$ cat src/rtl/limb_pkg.sv
// Shared types and constants for the LIMB host port to Wishbone bridge.
// Holds the frame FSM encoding and the per-frame byte counts.
// Pure declarations: no logic, no latency, no backpressure.
package limb_pkg;

  typedef enum logic [2:0] {
    ST_IDLE  = 3'd0,
    ST_ADDR  = 3'd1,
    ST_WDATA = 3'd2,
    ST_WB    = 3'd3,
    ST_RDATA = 3'd4
  } limb_state_t;

  localparam int unsigned HDR_BYTES  = 1;
  localparam int unsigned ADDR_BYTES = 4;
  localparam int unsigned DATA_BYTES = 4;

  // Index of the final byte within a field, as seen by the 2-bit byte counter.
  localparam logic [1:0] ADDR_LAST = 2'(ADDR_BYTES - 1);
  localparam logic [1:0] DATA_LAST = 2'(DATA_BYTES - 1);

endpackage

$ cat src/rtl/limb_strobe_sync.sv
// Brings the asynchronous host byte strobe into clk and detects its rising edge.
// Latency: pulse is high in the cycle after the 2nd sampling edge, consumed on the 3rd.
// Backpressure: none; the host guarantees the minimum high/low strobe widths.
module limb_strobe_sync (
  input  logic clk,
  input  logic reset,
  input  logic limb_clk,
  output logic strobe
);

  logic sync_q1;
  logic sync_q2;
  logic hist_q;

  // two-flop synchronizer followed by a history flop for edge detection
  always_ff @(posedge clk) begin
    if (reset) begin
      sync_q1 <= 1'b0;
      sync_q2 <= 1'b0;
      hist_q  <= 1'b0;
    end else begin
      sync_q1 <= limb_clk;
      sync_q2 <= sync_q1;
      hist_q  <= sync_q2;
    end
  end

  assign strobe = sync_q2 & ~hist_q;

endmodule

$ cat src/rtl/limb_wb_bridge.sv
// Byte-serial LIMB host frames -> single 32-bit Wishbone classic read/write; read data returned bytewise.
// Latency: cyc/stb one clock after the last frame byte event; idle again one clock after wb_ack_i.
// Backpressure: limb_nwait low while the Wishbone cycle is open. LIMB_ADDR_AUTOINC_EN adds address-increment bursts.
import limb_pkg::*;

module limb_wb_bridge (
  input  logic        clk,
  input  logic        reset,
  input  logic [7:0]  limb_d_in,
  output logic [7:0]  limb_d_out,
  output logic        limb_d_oe,
  input  logic        limb_clk,
  input  logic        limb_nrd,
  input  logic        limb_start,
  output logic        limb_nwait,
  output logic [35:0] wb_adr_o,
  output logic        wb_we_o,
  output logic        wb_stb_o,
  output logic        wb_cyc_o,
  output logic [3:0]  wb_sel_o,
  output logic [31:0] wb_dat_o,
  input  logic [31:0] wb_dat_i,
  input  logic        wb_ack_i
);

  limb_state_t state_q, state_d;
  logic        strobe;
  logic        hdr_evt;
  logic        byte_evt;
  logic        in_wb;
  logic [1:0]  cnt_q;
  logic [35:0] adr_q;
  logic [3:0]  sel_q;
  logic        we_q;
  logic [31:0] wdata_q;
  logic [31:0] rdata_q;
`ifdef LIMB_ADDR_AUTOINC_EN
  logic        burst_ok_q;
`endif

  limb_strobe_sync u_strobe_sync (
    .clk      (clk),
    .reset    (reset),
    .limb_clk (limb_clk),
    .strobe   (strobe)
  );

  // A header restarts the frame from any state except an open bus cycle.
  assign hdr_evt  = strobe & limb_start & (state_q != ST_WB);
  assign byte_evt = strobe & ~limb_start;
  assign in_wb    = (state_q == ST_WB);

  // state register
  always_ff @(posedge clk) begin
    if (reset) state_q <= ST_IDLE;
    else       state_q <= state_d;
  end

  // next-state: header, byte counting, bus completion, read-byte drain
  always_comb begin
    state_d = state_q;
    if (hdr_evt) begin
      state_d = ST_ADDR;
    end else begin
      case (state_q)
        ST_IDLE: begin
`ifdef LIMB_ADDR_AUTOINC_EN
          if (byte_evt && burst_ok_q) state_d = we_q ? ST_WDATA : ST_WB;
`endif
        end
        ST_ADDR:  if (byte_evt && cnt_q == ADDR_LAST) state_d = we_q ? ST_WDATA : ST_WB;
        ST_WDATA: if (byte_evt && cnt_q == DATA_LAST) state_d = ST_WB;
        ST_WB:    if (wb_ack_i) state_d = we_q ? ST_IDLE : ST_RDATA;
        ST_RDATA: if (byte_evt && cnt_q == DATA_LAST) state_d = ST_IDLE;
        default:  state_d = ST_IDLE;
      endcase
    end
  end

  // frame datapath: header/address/data capture, read latch and read shift-out
  // (the 2-bit counter wraps back to 0 after the 4th byte of each field)
  always_ff @(posedge clk) begin
    if (reset) begin
      cnt_q      <= 2'd0;
      adr_q      <= 36'd0;
      sel_q      <= 4'd0;
      we_q       <= 1'b0;
      wdata_q    <= 32'd0;
      rdata_q    <= 32'd0;
`ifdef LIMB_ADDR_AUTOINC_EN
      burst_ok_q <= 1'b0;
`endif
    end else if (hdr_evt) begin
      adr_q      <= {limb_d_in[7:4], 32'd0};
      sel_q      <= limb_d_in[3:0];
      we_q       <= limb_nrd;
      cnt_q      <= 2'd0;
`ifdef LIMB_ADDR_AUTOINC_EN
      burst_ok_q <= 1'b0;
`endif
    end else begin
      case (state_q)
        ST_IDLE: begin
`ifdef LIMB_ADDR_AUTOINC_EN
          // burst continuation: a write burst's first strobe already carries data byte 0
          if (byte_evt && burst_ok_q) begin
            adr_q <= adr_q + 36'd1;
            if (we_q) begin
              wdata_q <= {wdata_q[23:0], limb_d_in};
              cnt_q   <= 2'd1;
            end else begin
              cnt_q   <= 2'd0;
            end
          end
`endif
        end
        ST_ADDR: begin
          if (byte_evt) begin
            adr_q[31:0] <= {adr_q[23:0], limb_d_in};
            cnt_q       <= cnt_q + 2'd1;
          end
        end
        ST_WDATA: begin
          if (byte_evt) begin
            wdata_q <= {wdata_q[23:0], limb_d_in};
            cnt_q   <= cnt_q + 2'd1;
          end
        end
        ST_WB: begin
          if (wb_ack_i) begin
            if (!we_q) rdata_q <= wb_dat_i;
`ifdef LIMB_ADDR_AUTOINC_EN
            else burst_ok_q <= 1'b1;
`endif
          end
        end
        ST_RDATA: begin
          if (byte_evt) begin
            rdata_q <= {rdata_q[23:0], 8'h00};
            cnt_q   <= cnt_q + 2'd1;
`ifdef LIMB_ADDR_AUTOINC_EN
            if (cnt_q == DATA_LAST) burst_ok_q <= 1'b1;
`endif
          end
        end
        default: cnt_q <= 2'd0;
      endcase
    end
  end

  // Bus outputs are zero outside the cycle so reset and idle look identical.
  assign wb_cyc_o   = in_wb;
  assign wb_stb_o   = in_wb;
  assign wb_adr_o   = in_wb ? adr_q : 36'd0;
  assign wb_sel_o   = in_wb ? sel_q : 4'd0;
  assign wb_we_o    = in_wb & we_q;
  assign wb_dat_o   = (in_wb && we_q) ? wdata_q : 32'd0;

  assign limb_d_oe  = (state_q == ST_RDATA);
  assign limb_d_out = limb_d_oe ? rdata_q[31:24] : 8'h00;
  assign limb_nwait = ~in_wb;

endmodule

$ cat config.mk
export PLATFORM = asap7
export DESIGN_NAME = limb_wb_bridge
export DESIGN_NICKNAME = d
export VERILOG_FILES = /design/src/rtl/limb_pkg.sv /design/src/rtl/limb_strobe_sync.sv /design/src/rtl/limb_wb_bridge.sv
export SDC_FILE = /design/constraint.sdc
export NUM_CORES = 1
export LEC_CHECK = 0
export ABC_AREA = 1
export BUFFER_PORTS_ARGS = -buffer_cell BUFx2_ASAP7_75t_R
export CELL_PAD_IN_SITES_DETAIL_PLACEMENT = 1
export CELL_PAD_IN_SITES_GLOBAL_PLACEMENT = 1
export CORE_MARGIN = 1
export CORE_UTILIZATION = 45
export CORNER = TC
export DETAILED_ROUTE_END_ITERATION = 6
export GPL_ROUTABILITY_DRIVEN = 0
export PLACE_DENSITY = 0.89
export SYNTH_ARGS = -nofsm -noshare
export SYNTH_HDL_FRONTEND = slang
export SYNTH_SLANG_ARGS = --single-unit
export TNS_END_PERCENT = 10
$ cat constraint.sdc
# times in ps, capacitances in fF
create_clock -name clk -period 767 [get_ports clk]
set_clock_uncertainty 15 [all_clocks]
set_input_delay 38.35 -clock clk [delete_from_list [all_inputs] [get_ports clk]]
set_output_delay 38.35 -clock clk [all_outputs]
set_load 2 [all_outputs]
==> impl_metrics.env, run 1 <==
export IMPL_tightest_slew_ps=289
export IMPL_crit_path_max_incr_delay_ps=85
export IMPL_n_antenna_cell=0
export IMPL_highest_signal_layer="M5"
export IMPL_synth_seq_cells=113
export IMPL_cts_sinks=113
export IMPL_via_per_inst=6.34
export IMPL_crit_slowest_cell="DFFHQNx1"
export IMPL_grt_setup_unrepaired="false"
export IMPL_core_sq_um=199
export IMPL_total_power_mw=0.414
export IMPL_synth_cell_types=28
export IMPL_grt_pass1_vias=6243
export IMPL_cts_tree="done"
export IMPL_syn_avg_cell_area_sq_um=0.131
export IMPL_cts_root_buf="BUFx4"
export IMPL_wl_m3_um=1030
export IMPL_grt_pass1_wl_um=3120
export IMPL_path_cells="NOR3x2 > NAND2x2 > BUFx3 > OAI21x1 > INVx3 > NAND3x1 > AOI21x1"
export IMPL_ctsResizeCount=0
export IMPL_io_pins=131
export IMPL_mostFrequentLayoutCells="190 x BUFx2, 113 x DFFHQNx1, 93 x INVx1, 92 x NOR2x1, 62 x OAI21x1"
export IMPL_insertion_delay_ps=83
export IMPL_crit_path_end_kind="flop"
export IMPL_max_cap_violations=0
export IMPL_drc_errors=0
export IMPL_wl_m4_um=123
export IMPL_grt_util_all_layers_pct=9.16
export IMPL_route_final_wire_length_um=1940
export IMPL_cts_made_buffers=17
export IMPL_final_common_cell="BUFx2"
export IMPL_power_leakage_nw=99.8
export IMPL_cts_htree_levels=4
export IMPL_finalSetupViolCount=0
export IMPL_placedCellCount=881
export IMPL_cts_path_max_buffers=2
export IMPL_status="complete, no violations"
export IMPL_drtIter0Drc=145
export IMPL_max_freq_ghz=2.12
export IMPL_ys_warn_count=1
export IMPL_ir_drop_mv=1.37
export IMPL_path_clk_slew_ps=15
export IMPL_yosysSeqAreaShare_pct=36.2
export IMPL_stdcell_area_sq_um=108
export IMPL_wl_per_cell_um=1.99
export IMPL_wl_m2_um=723
export IMPL_holdWs_ps=3.67
export IMPL_hold_path_class="in2reg"
export IMPL_grt_max_degree=66
export IMPL_crit_type="reg2reg"
export IMPL_hold_violations=0
export IMPL_p_per_area_nw_per_um2=3820
export IMPL_cp_data_arrival_time_ps=519
export IMPL_drive_above_1_share_pct=37.2
export IMPL_area_delta_synth_final_pct=19.0
export IMPL_final_period_utilization_pct=61.6
export IMPL_path_max_fanout=34
export IMPL_fp_dieH_um=16.2
export IMPL_netlist_area_sq_um=91.1
export IMPL_initial_core_util_pct=45.7
export IMPL_die_area_sq_um=263
export IMPL_overflow=0
export IMPL_dr_pass1_iters=4
export IMPL_dpl_cell_area_sq_um=98.5
export IMPL_fin_nets=901
export IMPL_required_ps=813
export IMPL_n_fill_cell=1405
export IMPL_hold_buffers=58
export IMPL_die_w_um=16.2
export IMPL_rows=52
export IMPL_ant_nets=0
export IMPL_numPortBuffers=130
export IMPL_postCtsSetupRepairBufs=0
export IMPL_vias=6167
export IMPL_maxSlewViolCount=0
export IMPL_setup_tns_final_ps=0
export IMPL_hpwl_um=1250
export IMPL_slew_headroom_pct=9.79
export IMPL_final_cells=972
export IMPL_syn_inst=696
export IMPL_synth_fp_nets=742
export IMPL_crit_path_start_kind="flop"
export IMPL_fin_crit_ps=473
==> through the flow <==
stage          utilization [%]  setup slack, ps
2_1_floorplan                -              472
3_3_place_gp              49.4              312
3_5_place_dp              49.4              312
4_1_cts                   54.4              302
5_1_grt                   54.4              267
6_report                  54.4              294
==> worst max-delay path: cells and delay by family, from the launching register on <==
kind	cells	cell delay [ps]
compound gates	2	55
buf+inv	2	143
flops	1	85
simple gates	3	123
==> cells in the mapped netlist <==
cell type	number	area (sq um)
DFFHQNx1	113	33.0
INVx1	93	4.07
NOR2x1	92	8.05
OAI21x1	62	7.23
NAND2x1	61	5.34
AOI21x1	50	5.83
AND2x2	37	3.24
NAND3x1	37	5.93
AOI211x1	32	5.60
OA211x2	32	3.73
BUFx2	23	1.68
BUFx3	14	1.22
OA21x2	10	1.02
BUFx6f	9	1.31
BUFx4f	6	0.700
NAND2x2	5	0.729
AO21x1	3	0.262
BUFx12f	3	0.787
INVx2	3	0.175
AND3x1	2	0.175
INVx3	2	0.146
AND2x4	1	0.146
INVx4	1	0.0875
INVx5	1	0.102
NOR3x2	1	0.292
OR2x2	1	0.0875
OR3x1	1	0.0875
XOR2x2	1	0.160
==> metal layers <==
layer  GRT usage (%)  vias up
M7                 0        -
M6                 0        0
M5              2.47        0
M4              2.94       77
M3              19.6      240
M2              19.3     3295
M1                 -     2555
==> where the power goes <==
group,internal (mW),switching (mW),leakage [nW]
clock network,0.127,0.0860,7.93
logic,0.0109,0.0128,67.1
registers,0.177,0.00101,24.7
==> cells by family (layout without fill, tap and decap cells) <==
| logic type | count (synthesis) | in the layout | share of synthesized area, % |
|---|---|---|---|
| buffers and inverters | 155 | 327 | 11.3 |
| AND/OR/NAND/NOR | 238 | 238 | 26.4 |
| XOR/XNOR | 1 | 1 | 0.176 |
| AO/OA/AOI/OAI | 189 | 189 | 26.0 |
| flip-flops | 113 | 113 | 36.2 |
==> final cells by class <==
cell class | instances | area (sq um) | area share [%]
clock buffers | 20 | 4.32 | 3.98
multi-input cells | 428 | 47.9 | 44.2
repair buffers | 195 | 14.3 | 13.2
well taps | 104 | 3.03 | 2.80
clock inverters | 12 | 1.36 | 1.25
inverters | 100 | 4.58 | 4.22
flip-flops and latches | 113 | 33.0 | 30.4
==> state kept, by name, summed over array words and instances, names as in the netlist <==
register               cells
adr_q                     36
cnt_q                      2
rdata_q                   32
sel_q                      4
state_q                    3
u_strobe_sync.hist_q       1
u_strobe_sync.sync_q1      1
u_strobe_sync.sync_q2      1
wdata_q                   32
we_q                       1
==> worst paths after layout <==
path,start,end,slack (ps),depth (start not counted)
max,state_q[0]$_SDFFE_PP0P_,rdata_q[10]$_SDFFE_PP0P_,294,7
min reg2reg,u_strobe_sync.sync_q1$_SDFF_PP0_,u_strobe_sync.sync_q2$_SDFF_PP0_,35,1
min,limb_d_in[7],adr_q[7]$_SDFFE_PP0P_,4,5
max reg2reg,state_q[0]$_SDFFE_PP0P_,rdata_q[10]$_SDFFE_PP0P_,294,7
Note: power is estimated with default switching activity, not from simulation.
==> run 2: changes to the inputs <==
Settings changed: CORE_UTILIZATION 45 to 40, PLACE_DENSITY 0.89 to 0.84.
Clock period 767 ps to 390 ps, I/O delays scaled along.
==> impl_metrics.env, run 2 (synthesized netlist as in run 1, its figures left out) <==
export IMPL_status="complete, no violations"
export IMPL_required_ps=356
export IMPL_path_cells="AND2x4 > NAND2x2 > BUFx8 > NOR2x1 > BUFx2"
export IMPL_drtIter0Drc=148
export IMPL_wl_m3_um=1100
export IMPL_cp_data_arrival_time_ps=350
export IMPL_ir_drop_mv=3.01
export IMPL_max_freq_ghz=2.60
export IMPL_hold_end="state_q[2]$_SDFFE_PP0P_"
export IMPL_regMostFlops="adr_q"
export IMPL_total_power_mw=0.831
export IMPL_max_cap_violations=0
export IMPL_rows=55
export IMPL_path_clk_slew_ps=14
export IMPL_min_from="wb_ack_i"
export IMPL_drc_errors=0
export IMPL_slew_headroom_pct=37.0
export IMPL_die_w_um=17.1
export IMPL_cts_root_buf="BUFx4"
export IMPL_die_area_sq_um=292
export IMPL_ant_nets=0
export IMPL_crit_path_end_kind="primary output"
export IMPL_grt_max_degree=61
export IMPL_fin_ws_ps=5.16
export IMPL_use_m4_pct=3.21
export IMPL_timing_rr_end="adr_q[28]$_SDFFE_PP0P_"
export IMPL_path_max_fanout=60
export IMPL_grt_pass1_vias=6735
export IMPL_reg2reg_depth=6
export IMPL_placedCellCount=892
export IMPL_final_cells=1048
export IMPL_power_leakage_nw=108
export IMPL_use_m2_pct=18.1
export IMPL_maxSlewViolCount=0
export IMPL_cts_path_max_buffers=2
export IMPL_postCtsSetupRepairBufs=0
export IMPL_initial_core_util_pct=40.7
export IMPL_reg2reg_from="state_q[2]$_SDFFE_PP0P_"
export IMPL_hold_violations=0
export IMPL_grt_setup_unrepaired="true"
export IMPL_final_common_cell="BUFx2"
export IMPL_dr_pass1_iters=3
export IMPL_gr_max_usage_layer="M3"
export IMPL_crit_type="reg2out"
export IMPL_area_delta_synth_final_pct=26.1
export IMPL_rrSetupSlack_ps=21
export IMPL_multi_input_area_sq_um=48.0
export IMPL_wl_m4_um=151
export IMPL_cts_sinks=113
export IMPL_crit_path_max_incr_delay_ps=81
export IMPL_hpwl_um=1250
export IMPL_vias=6643
export IMPL_crit_slowest_cell="DFFHQNx2"
export IMPL_cts_htree_levels=4
export IMPL_wl_m2_um=752
export IMPL_fp_dieH_um=17.1
export IMPL_final_period_utilization_pct=98.7
export IMPL_p_per_area_nw_per_um2=7230
export IMPL_finalSetupViolCount=0
export IMPL_mostFrequentLayoutCells="254 x BUFx2, 110 x DFFHQNx1, 93 x INVx1, 92 x NOR2x1"
export IMPL_dpl_worst_slack_ps=35.5
export IMPL_drive_above_1_share_pct=42.1
export IMPL_core_sq_um=224
export IMPL_setup_tns_final_ps=0
export IMPL_numPortBuffers=130
export IMPL_hold_path_class="in2reg"
export IMPL_fin_crit_ps=385
export IMPL_tightest_slew_ps=202
export IMPL_wl_per_cell_um=1.99
export IMPL_overflow=0
export IMPL_n_fill_cell=1556
export IMPL_largest_reg_flops=36
export IMPL_cts_made_buffers=17
export IMPL_regArea_sq_um=33.0
export IMPL_fin_nets=972
export IMPL_grt_util_all_layers_pct=8.91
export IMPL_grt_use_m3_pct=19.1
export IMPL_grt_pass1_wl_um=3320
export IMPL_crit_path_start_kind="flop"
export IMPL_route_final_wire_length_um=2080
export IMPL_whs_path_depth=6
export IMPL_io_pins=131
export IMPL_via_per_inst=6.34
export IMPL_n_antenna_cell=0
export IMPL_biggestRegsByFlops="adr_q: 36 flops, rdata_q: 32 flops, wdata_q: 32 flops"
export IMPL_insertion_delay_ps=84
export IMPL_cts_tree="done"
export IMPL_final_util_pct=51.4
run 2: cell types whose count changed in the layout (fill, tap and decap cells not counted), moves of 2 or more:
cell,previous run,this run
BUFx2,190,254
BUFx3,6,4
BUFx6f,0,5
DFFHQNx1,113,110
DFFHQNx2,0,3
run 2: per-layer routing:
layer | up-vias | part of all wire (%)
M1 | 2697 | -
M2 | 3559 | 36
M3 | 295 | 53
M4 | 92 | 7.2
M5 | 0 | 3.8
M6 | 0 | 0
M7 | - | 0
run 2: cell type report:
cell class	count	share of cell area, %
inverters	100	4.21
clock inverters	11	1.31
repair buffers	265	17.3
well taps	110	2.79
multi-input cells	429	41.8
flip-flops and latches	113	28.7
clock buffers	20	3.87
run 2: worst max path at each step:
stage,startpoint,endpoint,slack [ps],cells after the start
floorplan,state_q[2]$_SDFFE_PP0P_,rdata_q[10]$_SDFFE_PP0P_,100,9
global placement,state_q[2]$_SDFFE_PP0P_,adr_q[30]$_SDFFE_PP0P_,44,6
detailed placement,state_q[2]$_SDFFE_PP0P_,adr_q[14]$_SDFFE_PP0P_,35,6
CTS,state_q[2]$_SDFFE_PP0P_,wb_adr_o[34],3,6
global route,state_q[2]$_SDFFE_PP0P_,wb_sel_o[1],-2,6
finish,state_q[0]$_SDFFE_PP0P_,limb_d_out[6],5,5
run 2: worst max-delay path, delay by kind of cell (launching register included):
family / cells / cell delay, ps
and+or+nand+nor: 3 / 81
DFF: 1 / 81
buffers and inverters: 2 / 75
run 2: power breakdown:
| part | internal, mW | total, mW | switching, mW |
|---|---|---|---|
| logic | 0.0281 | 0.0562 | 0.0280 |
| registers | 0.347 | 0.349 | 0.00197 |
| clock network | 0.257 | 0.425 | 0.168 |
run 2: what timing repair did:
item | in CTS | in global routing
setup endpoints to repair | 50 | 62
resized for setup | 7 | 7
pin swaps | 0 | 1
hold endpoints to repair | 63 | 1
hold buffers | 123 | 1
gates cloned | 0 | 1
run 2: through the flow:
step                      instance area, sq um  hold slack [ps]
after floorplan                           91.1             11.0
after global placement                    99.4             30.6
after detailed placement                  99.4             30.7
after CTS                                  114           0.0437
after global routing                       115            0.275
final                                      115             1.20
